### config.mk
export PLATFORM = ihp-sg13g2
export DESIGN_NAME = dds_sine_gen
export DESIGN_NICKNAME = d
export VERILOG_FILES = /design/src/rtl/dds_sine_gen.sv
export SDC_FILE = /design/constraint.sdc
export NUM_CORES = 1
export LEC_CHECK = 0
export CORE_MARGIN = 20
export CORE_UTILIZATION = 50
export CTS_BUF_LIST = sg13g2_buf_4 sg13g2_buf_8 sg13g2_buf_16
export CTS_CLUSTER_SIZE = 5
export DETAILED_ROUTE_END_ITERATION = 10
export DONT_BUFFER_PORTS = 1
export PLACE_DENSITY = 0.65
export SLEW_MARGIN = 20
export SYNTH_ARGS = -nofsm -noshare
export SYNTH_HDL_FRONTEND = slang
export SYNTH_SLANG_ARGS = --single-unit
export TNS_END_PERCENT = 30
### constraint.sdc
create_clock -name clk -period 2.2 [get_ports clk]
set_input_delay 0.22 -clock clk [delete_from_list [all_inputs] [get_ports clk]]
set_output_delay 0.22 -clock clk [all_outputs]
set_load 0.01 [all_outputs]
### src/rtl/dds_sine_gen.sv
// dds_sine_gen: DDS sine source with phase accumulator, quarter-wave ROM, sign reconstruction and amplitude scaling
// Ports:
//   clk, rst_n            clock, asynchronous active-low reset
//   en                    advance accumulator by the active tuning word
//   phase_clr             synchronous accumulator clear, overrides en
//   ftw/ftw_valid/ftw_ready  tuning-word handshake, one-entry pending register
//   phase_off             static phase offset added after the accumulator
//   amp                   unsigned amplitude scale (used only with DDS_AMP_SCALE_EN)
//   dout/dout_valid       signed sample and its enabled-cycle flag
//   wrap                  pulse aligned with the first sample of a new period
// Build option: define DDS_AMP_SCALE_EN to instantiate the amplitude multiplier;
// without it dout is the unscaled sample and amp is ignored.
module dds_sine_gen #(
    parameter int OUT_W   = 8,
    parameter int PHASE_W = 16,
    parameter int LUT_AW  = 6,
    parameter int AMP_W   = 8
) (
    input  logic                    clk,
    input  logic                    rst_n,
    input  logic                    en,
    input  logic                    phase_clr,
    input  logic [PHASE_W-1:0]      ftw,
    input  logic                    ftw_valid,
    output logic                    ftw_ready,
    input  logic [PHASE_W-1:0]      phase_off,
    input  logic [AMP_W-1:0]        amp,
    output logic signed [OUT_W-1:0] dout,
    output logic                    dout_valid,
    output logic                    wrap
);
    localparam int DEPTH = 2 ** LUT_AW;

    // Elaboration-time sine; the half-sample offset keeps every entry non-zero
    // so mirroring (~idx) and negation reproduce the full wave exactly.
    function automatic logic [OUT_W-2:0] rom_val(input int k);
        real x, t, s;
        x = 1.5707963267948966 * (real'(k) + 0.5) / real'(DEPTH);
        t = x;
        s = x;
        for (int n = 1; n < 12; n++) begin
            t = -t * x * x / real'((2 * n) * (2 * n + 1));
            s = s + t;
        end
        return (OUT_W-1)'($rtoi(s * real'(2 ** (OUT_W - 1) - 1) + 0.5));
    endfunction

    logic [OUT_W-2:0] rom [DEPTH];
    for (genvar i = 0; i < DEPTH; i++) begin : g_rom
        localparam logic [OUT_W-2:0] V = rom_val(i);
        assign rom[i] = V;
    end

    logic [PHASE_W-1:0]      acc_q, acc_d, act_q, act_d, pend_q, pend_d, sum, ph;
    logic                    full_q, full_d, carry, wrap_ev, accept, apply;
    logic [LUT_AW-1:0]       idx, addr_q, addr_d;
    logic                    neg1_q, neg2_q;
    logic [OUT_W-2:0]        rom_q;
    logic signed [OUT_W-1:0] s, dout_q, dout_d;
    logic [2:0]              vld_q;
    logic [3:0]              wrp_q;
    logic                    unused_ph;

    always_comb begin
        {carry, sum} = {1'b0, acc_q} + {1'b0, act_q};
        wrap_ev      = en && !phase_clr && carry;
        acc_d        = phase_clr ? '0 : en ? sum : acc_q;
        // A word accepted on a wrap cycle sees full_q=0 here, so it waits for the next event.
        accept       = ftw_valid && !full_q;
        apply        = full_q && (wrap_ev || act_q == '0 || !en || phase_clr);
        act_d        = apply ? pend_q : act_q;
        pend_d       = accept ? ftw : pend_q;
        full_d       = accept || (full_q && !apply);
        ph           = acc_q + phase_off;
        idx          = ph[PHASE_W-3 -: LUT_AW];
        addr_d       = ph[PHASE_W-2] ? ~idx : idx;
        s            = neg2_q ? -$signed({1'b0, rom_q}) : $signed({1'b0, rom_q});
    end

    // Phase bits below the ROM index are intentionally dropped.
    assign unused_ph = ^ph;

`ifdef DDS_AMP_SCALE_EN
    logic signed [OUT_W+AMP_W-1:0] prod;
    assign prod   = (OUT_W+AMP_W)'(s) * (OUT_W+AMP_W)'($signed({1'b0, amp}));
    assign dout_d = OUT_W'(prod >>> AMP_W);
`else
    logic unused_amp;
    assign unused_amp = ^amp;
    assign dout_d     = s;
`endif

    always_ff @(posedge clk or negedge rst_n) begin
        if (!rst_n) begin
            acc_q  <= '0;
            act_q  <= '0;
            pend_q <= '0;
            full_q <= 1'b0;
            addr_q <= '0;
            neg1_q <= 1'b0;
            rom_q  <= '0;
            neg2_q <= 1'b0;
            dout_q <= '0;
            vld_q  <= '0;
            wrp_q  <= '0;
        end else begin
            acc_q  <= acc_d;
            act_q  <= act_d;
            pend_q <= pend_d;
            full_q <= full_d;
            addr_q <= addr_d;
            neg1_q <= ph[PHASE_W-1];
            rom_q  <= rom[addr_q];
            neg2_q <= neg1_q;
            dout_q <= dout_d;
            // en tags the sample of the current accumulator value (3 stages);
            // the wrap carry tags the next value, hence one extra stage.
            vld_q  <= {vld_q[1:0], en};
            wrp_q  <= {wrp_q[2:0], wrap_ev};
        end
    end

    assign ftw_ready  = !full_q;
    assign dout       = dout_q;
    assign dout_valid = vld_q[2];
    assign wrap       = wrp_q[3];
endmodule

==> results of run 1 <==
==> registers in the layout, summed over array words and instances, names as in the netlist <==
| name | flops |
|---|---|
| acc_q | 16 |
| act_q | 16 |
| pend_q | 16 |
| dout | 8 |
| rom_q | 7 |
| addr_q | 6 |
| wrp_q | 4 |
| vld_q | 3 |
| full_q | 1 |
| neg1_q | 1 |
| neg2_q | 1 |
==> cells in the mapped netlist <==
| master | instances | share of area |
|---|---|---|
| a21o_1 | 8 | 0.012 |
| a21oi_1 | 33 | 0.034 |
| a221oi_1 | 8 | 0.013 |
| a22oi_1 | 13 | 0.016 |
| and2_1 | 8 | 0.0083 |
| and3_1 | 6 | 0.0088 |
| and4_1 | 1 | 0.0017 |
| buf_1 | 37 | 0.031 |
| buf_16 | 1 | 0.0052 |
| buf_2 | 2 | 0.0021 |
| buf_4 | 1 | 0.0017 |
| buf_8 | 4 | 0.011 |
| dfrbpq_1 | 79 | 0.44 |
| inv_1 | 24 | 0.015 |
| mux2_1 | 33 | 0.069 |
| mux2_2 | 5 | 0.011 |
| nand2_1 | 36 | 0.030 |
| nand2b_1 | 10 | 0.010 |
| nand3_1 | 25 | 0.026 |
| nand3b_1 | 4 | 0.0058 |
| nand4_1 | 8 | 0.010 |
| nor2_1 | 68 | 0.057 |
| nor2b_1 | 11 | 0.011 |
| nor2b_2 | 2 | 0.0029 |
| nor3_1 | 16 | 0.017 |
| nor4_1 | 4 | 0.0050 |
| o21ai_1 | 44 | 0.046 |
| or2_1 | 9 | 0.0094 |
| or2_2 | 1 | 0.0013 |
| or3_1 | 6 | 0.0088 |
| or4_2 | 1 | 0.0019 |
| xnor2_1 | 33 | 0.055 |
| xor2_1 | 11 | 0.018 |
==> final cells by class <==
class	instances	area [µm²]	area share
clock buffer	17	740	0.0758
clock inverter	1	5.44	0.000557
inverter	24	131	0.0134
multi-input combinational	404	4270	0.437
sequential	79	3870	0.396
timing repair buffer	69	758	0.0776
==> worst paths after layout <==
kind | from | to | slack (ns)
min in group asynchronous | rst_n | vld_q[2]$_DFF_PN0_ | 0.56
worst min register to register | wrp_q[1]$_DFF_PN0_ | wrp_q[2]$_DFF_PN0_ | 0.19
worst max-delay path | acc_q[3]$_DFFE_PN0P_ | addr_q[0]$_DFF_PN0_ | 0.19
worst min-delay path | en | acc_q[11]$_DFFE_PN0P_ | 0.02
worst max register to register | acc_q[3]$_DFFE_PN0P_ | addr_q[0]$_DFF_PN0_ | 0.19
max in group asynchronous | rst_n | act_q[10]$_DFFE_PN0P_ | 1.16
==> through the flow <==
stage | area, µm² | hold WS (ns) | utilization | std cells
finish | 9770 | 0.0183 | 0.578 | 594
global route | 9770 | 0.00511 | 0.578 | 594
CTS | 9630 | 0.00270 | 0.570 | 575
detailed placement | 8430 | 0.184 | 0.499 | 529
global placement | 8430 | 0.184 | 0.499 | 529
floorplan | 8710 | 0.184 | - | 552
==> worst min-delay path, delay by kind of cell <==
family | cells | cell delay (ns)
AOI/OAI and AO/OA | 2 | 0.15
buffers and inverters | 1 | 0.06
==> report_power, final <==
| part | switching, W | total (W) | internal (W) |
|---|---|---|---|
| sequential | 0.000424 | 0.00319 | 0.00276 |
| combinational | 0.00116 | 0.00227 | 0.00111 |
| clock | 0.000462 | 0.00157 | 0.00111 |
| total | 0.00205 | 0.00703 | 0.00498 |
==> cells by family (layout without fill, tap and decap cells) <==
group	Yosys count	in the layout	synth area share
and+or+nand+nor	216	216	0.215
xor gates and xnor gates	44	44	0.0733
DFF	79	79	0.444
muxes	38	38	0.0802
AOI/OAI and AO/OA	106	106	0.121
buffers and inverters	69	111	0.0656
==> layer usage <==
| metal | global-route usage | routed length [µm] | part of all wire | vias up |
|---|---|---|---|---|
| Metal1 | - | - | - | 2025 |
| Metal2 | 0.191 | 8560 | 0.57 | 1650 |
| Metal3 | 0.0917 | 5790 | 0.39 | 119 |
| Metal4 | 0.00156 | 545 | 0.037 | 0 |
| Metal5 | 0 | 0 | 0 | - |
==> out/metrics.yaml, run 1 <==
run_status:
  status: "finished with violations"
  violations: "fanout limit"
routing:
  num_vias: 3794
  ant_nets: 0
  wl_per_cell_um: 25.1
  drtIter0Drc: 179
  drc: 0
  drt_wl_total_mm: 14.9
  via_per_inst: 6.39
  dr.pass1.iters: 4
floorplan:
  taps: 0
  start_util: 0.515
  rows: 34
  ioPinCount: 56
  die_w_um: 172
  core_um2: 16900
  die_y_um: 172
  die-area_um2: 29600
placed_design:
  dpl.hpwl_mm: 10.1
  portBuffers: 0
  preCtsSetupSlack_ns: 0.223
  place.gp.congestion: 0.495
timing:
  final_hold_viol_count: 0
  drv_fanout: 1
  setup_viol: 0
  period_share: 0.914
  tns_ns: 0
  drv_slew: 0
  fmax_ghz: 0.497
  rsz0062_at_grt: "false"
  skew_ns: 0.00372
  relSlewSlack: 0.869
  setup_ws_ns: 0.189
  post-route-min-period_ns: 2.01
  tightest_slew_ns: 0.329
setup_path:
  crit_type: "register to register"
  crit_fanout: 8
  cp_cell_sequence: "a22oi_1, nand3_1, a21o_1, a22oi_1, nand4_1, nand4_1, nand3b_1, xnor2_1, xnor2_1"
  worstPathRequired_ns: 2.52
  crit_buf_inv: 0
  end_kind: "register"
  cp.depth: 9
  worstRegToRegCells: 9
  slowest_stage: "xnor2_1"
  max_stage_delay_ns: 0.32
  arrival_ns: 2.33
  start_kind: "register"
  crit_family: "simple AND/OR/NAND/NOR gates"
clock_network:
  post_cts_resized: 0
  htreeDepth: 4
  cts_tree: "done"
  cts-buffers-inserted: 17
  clk_latency_ns: 0.46
  clock-sinks: 79
  root_buffer: "buf_4"
  cts_hold_buf: 28
  ctsLongestPathBuffers: 2
  cts_setup_buffers: 0
  path_clk_slew_ns: 0.04
synth:
  synth_warnings: 1
  synth_cells: 552
  syn_area_um2: 8710
  syn_avg_cell_area_um2: 15.8
  syn_nets: 597
  ys_seq_area_frac: 0.444
  ys_types: 33
  synth-seq-cells: 79
layout:
  nets: 640
  drive_above_1_share: 0.0471
  area_delta_synth_final_pct: 12.2
  final_common_cell: "dfrbpq_1"
  nFillCells: 862
  final_cell_mix: "dfrbpq_1 (79), nor2_1 (68), o21ai_1 (44)"
  antennaDiodeCount: 0
global_route:
  grt_pass1_wl_mm: 22.8
  grt_max_degree: 80
  antenna_found_initial: 0
  grt.overflow.total: 0
  grt_pass1_vias: 3505
  grtUsageTotal: 0.0680
power_and_ir_drop:
  power_density_nw_per_um2: 720
  total_power_w: 0.00703
  irDropWorstVdd_v: 0.00867
  p_leak_nw: 518
worst_hold_path:
  hp-class: "input pin to register"
  hold_depth: 3
job:
  max_cap_violations: 0
Power figures use the tool's default switching activity.
==> run 2, diff against run 1 <==
--- a/config.mk
+++ b/config.mk
@@ -6,12 +6,12 @@
 export NUM_CORES = 1
 export LEC_CHECK = 0
 export CORE_MARGIN = 20
-export CORE_UTILIZATION = 50
+export CORE_UTILIZATION = 53
 export CTS_BUF_LIST = sg13g2_buf_4 sg13g2_buf_8 sg13g2_buf_16
 export CTS_CLUSTER_SIZE = 5
 export DETAILED_ROUTE_END_ITERATION = 10
 export DONT_BUFFER_PORTS = 1
-export PLACE_DENSITY = 0.65
+export PLACE_DENSITY = 0.68
 export SLEW_MARGIN = 20
 export SYNTH_ARGS = -nofsm -noshare
 export SYNTH_HDL_FRONTEND = slang
==> out/metrics.yaml, run 2 (synthesized netlist as in run 1, its figures left out) <==
run_status:
  status: "finished with violations"  # unchanged
  violations: "fanout limit"  # unchanged
timing:
  rsz0062_at_grt: "false"  # unchanged
  fin_hold_ws_ns: 0.0127  # was 0.0183 ns
  tns_ns: 0  # unchanged
  tightest_slew_ns: 0.329  # about the same
  final_hold_viol_count: 0  # unchanged
  post-route-min-period_ns: 1.97  # was 2.01 ns
  skew_ns: 0.00382  # was 0.00372 ns
  fmax_ghz: 0.508  # was 0.497 GHz
  relSlewSlack: 0.869  # about the same
  drv_slew: 0  # unchanged
  drv_fanout: 1  # unchanged
  period_share: 0.894  # was 0.914
  setup_viol: 0  # unchanged
global_route:
  grt_pass1_wl_mm: 22.5  # was 22.8 mm
  antenna_found_initial: 0  # unchanged
  use_metal3: 0.0955  # was 0.0917
  grt_max_degree: 80  # unchanged
  gr-max-usage-layer: "Metal2"  # unchanged
  metal4_usage: 0.000484  # was 0.00156
  grt_pass1_vias: 3515  # was 3,505
  grtUsageTotal: 0.0688  # was 0.0680
  grt_use_metal2: 0.191  # about the same
  grt.overflow.total: 0  # unchanged
clock_network:
  clock-sinks: 79  # unchanged
  clk_latency_ns: 0.46  # about the same
  path_clk_slew_ns: 0.04  # about the same
  htreeDepth: 4  # unchanged
  root_buffer: "buf_4"  # unchanged
  ctsLongestPathBuffers: 2  # unchanged
  cts_tree: "done"  # unchanged
  cts-buffers-inserted: 17  # unchanged
placed_design:
  portBuffers: 0  # unchanged
  dp.cells: 529  # unchanged
  placed_area_um2: 8430  # about the same
  dpl.hpwl_mm: 9.80  # was 10.1 mm
  place.gp.congestion: 0.497  # was 0.495
routing:
  ant_nets: 0  # unchanged
  via_per_inst: 6.38  # was 6.39
  drtIter0Drc: 166  # was 179
  drc: 0  # unchanged
  dr.pass1.iters: 4  # unchanged
  drt_wl_total_mm: 14.7  # was 14.9 mm
  num_vias: 3811  # was 3,794
  wl_per_cell_um: 24.6  # was 25.1 µm
setup_path:
  reg2reg_from: "act_q[8]$_DFFE_PN0P_"  # was acc_q[3]$_DFFE_PN0P_
  crit_type: "register to register"  # unchanged
  worstPathRequired_ns: 2.54  # was 2.52 ns
  crit_start: "act_q[8]$_DFFE_PN0P_"  # was acc_q[3]$_DFFE_PN0P_
  start_kind: "register"  # unchanged
  arrival_ns: 2.31  # was 2.33 ns
  end_kind: "register"  # unchanged
  crit_fanout: 8  # unchanged
layout:
  final_common_cell: "dfrbpq_1"  # unchanged
  fin_util: 0.614  # was 0.578
  biggestRegsByFlops: "acc_q (16), act_q (16), pend_q (16)"  # unchanged
  drive_above_1_share: 0.0436  # was 0.0471
  seq_area_um2: 3870  # unchanged
  final_cell_mix: "dfrbpq_1 (79), nor2_1 (68), buf_1 (45)"  # was dfrbpq_1 (79), nor2_1 (68), o21ai_1 (44)
  instances_no_fill: 597  # was 594
  fin_area_um2: 9780  # was 9770 µm²
  nFillCells: 780  # was 862
  nets: 643  # was 640
  area_delta_synth_final_pct: 12.3  # was 12.2%
  antennaDiodeCount: 0  # unchanged
  multi_input_area_um2: 4270  # unchanged
job:
  max_cap_violations: 0  # unchanged
floorplan:
  die-area_um2: 28300  # was 29,600 µm²
  start_util: 0.547  # was 0.515
  ioPinCount: 56  # unchanged
  die_w_um: 168  # was 172 µm
  core_um2: 15900  # was 16,900 µm²
  die_y_um: 168  # was 172 µm
  taps: 0  # unchanged
  rows: 33  # was 34
power_and_ir_drop:
  power_density_nw_per_um2: 720  # about the same
  p_leak_nw: 457  # was 518 nW
  irDropWorstVdd_v: 0.00757  # was 0.00867 V
worst_hold_path:
  hp-start: "en"  # unchanged
  hp-class: "input pin to register"  # unchanged
run 2: cell types whose count changed in the layout (fill, tap and decap cells not counted):
cell / previous run / this run
buf_1: 39 / 45
buf_2: 2 / 0
dlygate4sd3_1: 28 / 27
run 2: path summary, 6_finish.rpt:
kind	end	slack, ns	cells past startpoint
worst max-delay path	act_q[4]$_DFFE_PN0P_	0.23	11
worst min-delay path	acc_q[11]$_DFFE_PN0P_	0.01	3
worst max register to register	act_q[4]$_DFFE_PN0P_	0.23	11
worst min register to register	wrp_q[2]$_DFF_PN0_	0.19	0
max in group asynchronous	dout[1]$_DFF_PN0_	1.11	5
min in group asynchronous	pend_q[8]$_DFFE_PN0P_	0.54	3
run 2: metrics by stage:
| step | total power (W) | setup WS (ns) |
|---|---|---|
| floorplan | 0.00505 | 0.481 |
| global placement | 0.00525 | 0.248 |
| CTS | 0.00705 | 0.0495 |
| global route | 0.00745 | 0.0712 |
| detailed placement | 0.00535 | 0.174 |
| finish | 0.00705 | 0.233 |
run 2: repair_timing:
action,in CTS,in global routing
hold buffers,27,0
resized for setup,0,0
hold endpoints to repair,120,0
endpoints found under the setup margin,0,14
setup buffers,0,3
run 2: worst max-delay path: stages, from the launching register on:
cell and delay [ns]:
dfrbpq_1 0.21, buf_1 0.16, nand2_1 0.10, nand3_1 0.07, nor2b_1 0.06, or4_2 0.22, o21ai_1 0.15, a22oi_1 0.18
nand3_1 0.09, and3_1 0.17, buf_1 0.22, mux2_2 0.23
run 2: per-layer routing:
| layer | part of all wire | wire, µm |
|---|---|---|
| Metal2 | 0.56 | 8190 |
| Metal3 | 0.41 | 5950 |
| Metal4 | 0.037 | 551 |
| Metal5 | 0.00020 | 3 |
run 2: final cells by class:
| cell class | count | area share |
|---|---|---|
| clock inverters | 1 | 0.000556 |
| flip-flops and latches | 79 | 0.396 |
| repair buffers | 72 | 0.0785 |
| clock buffers | 17 | 0.0757 |
| multi-input cells | 404 | 0.436 |
| inverters | 24 | 0.0134 |
run 2: where the power goes:
part | internal, W | total, W | switching, W
clock network | 0.00111 | 0.00158 | 0.000465
registers | 0.00276 | 0.00318 | 0.000414
logic | 0.00112 | 0.00229 | 0.00117
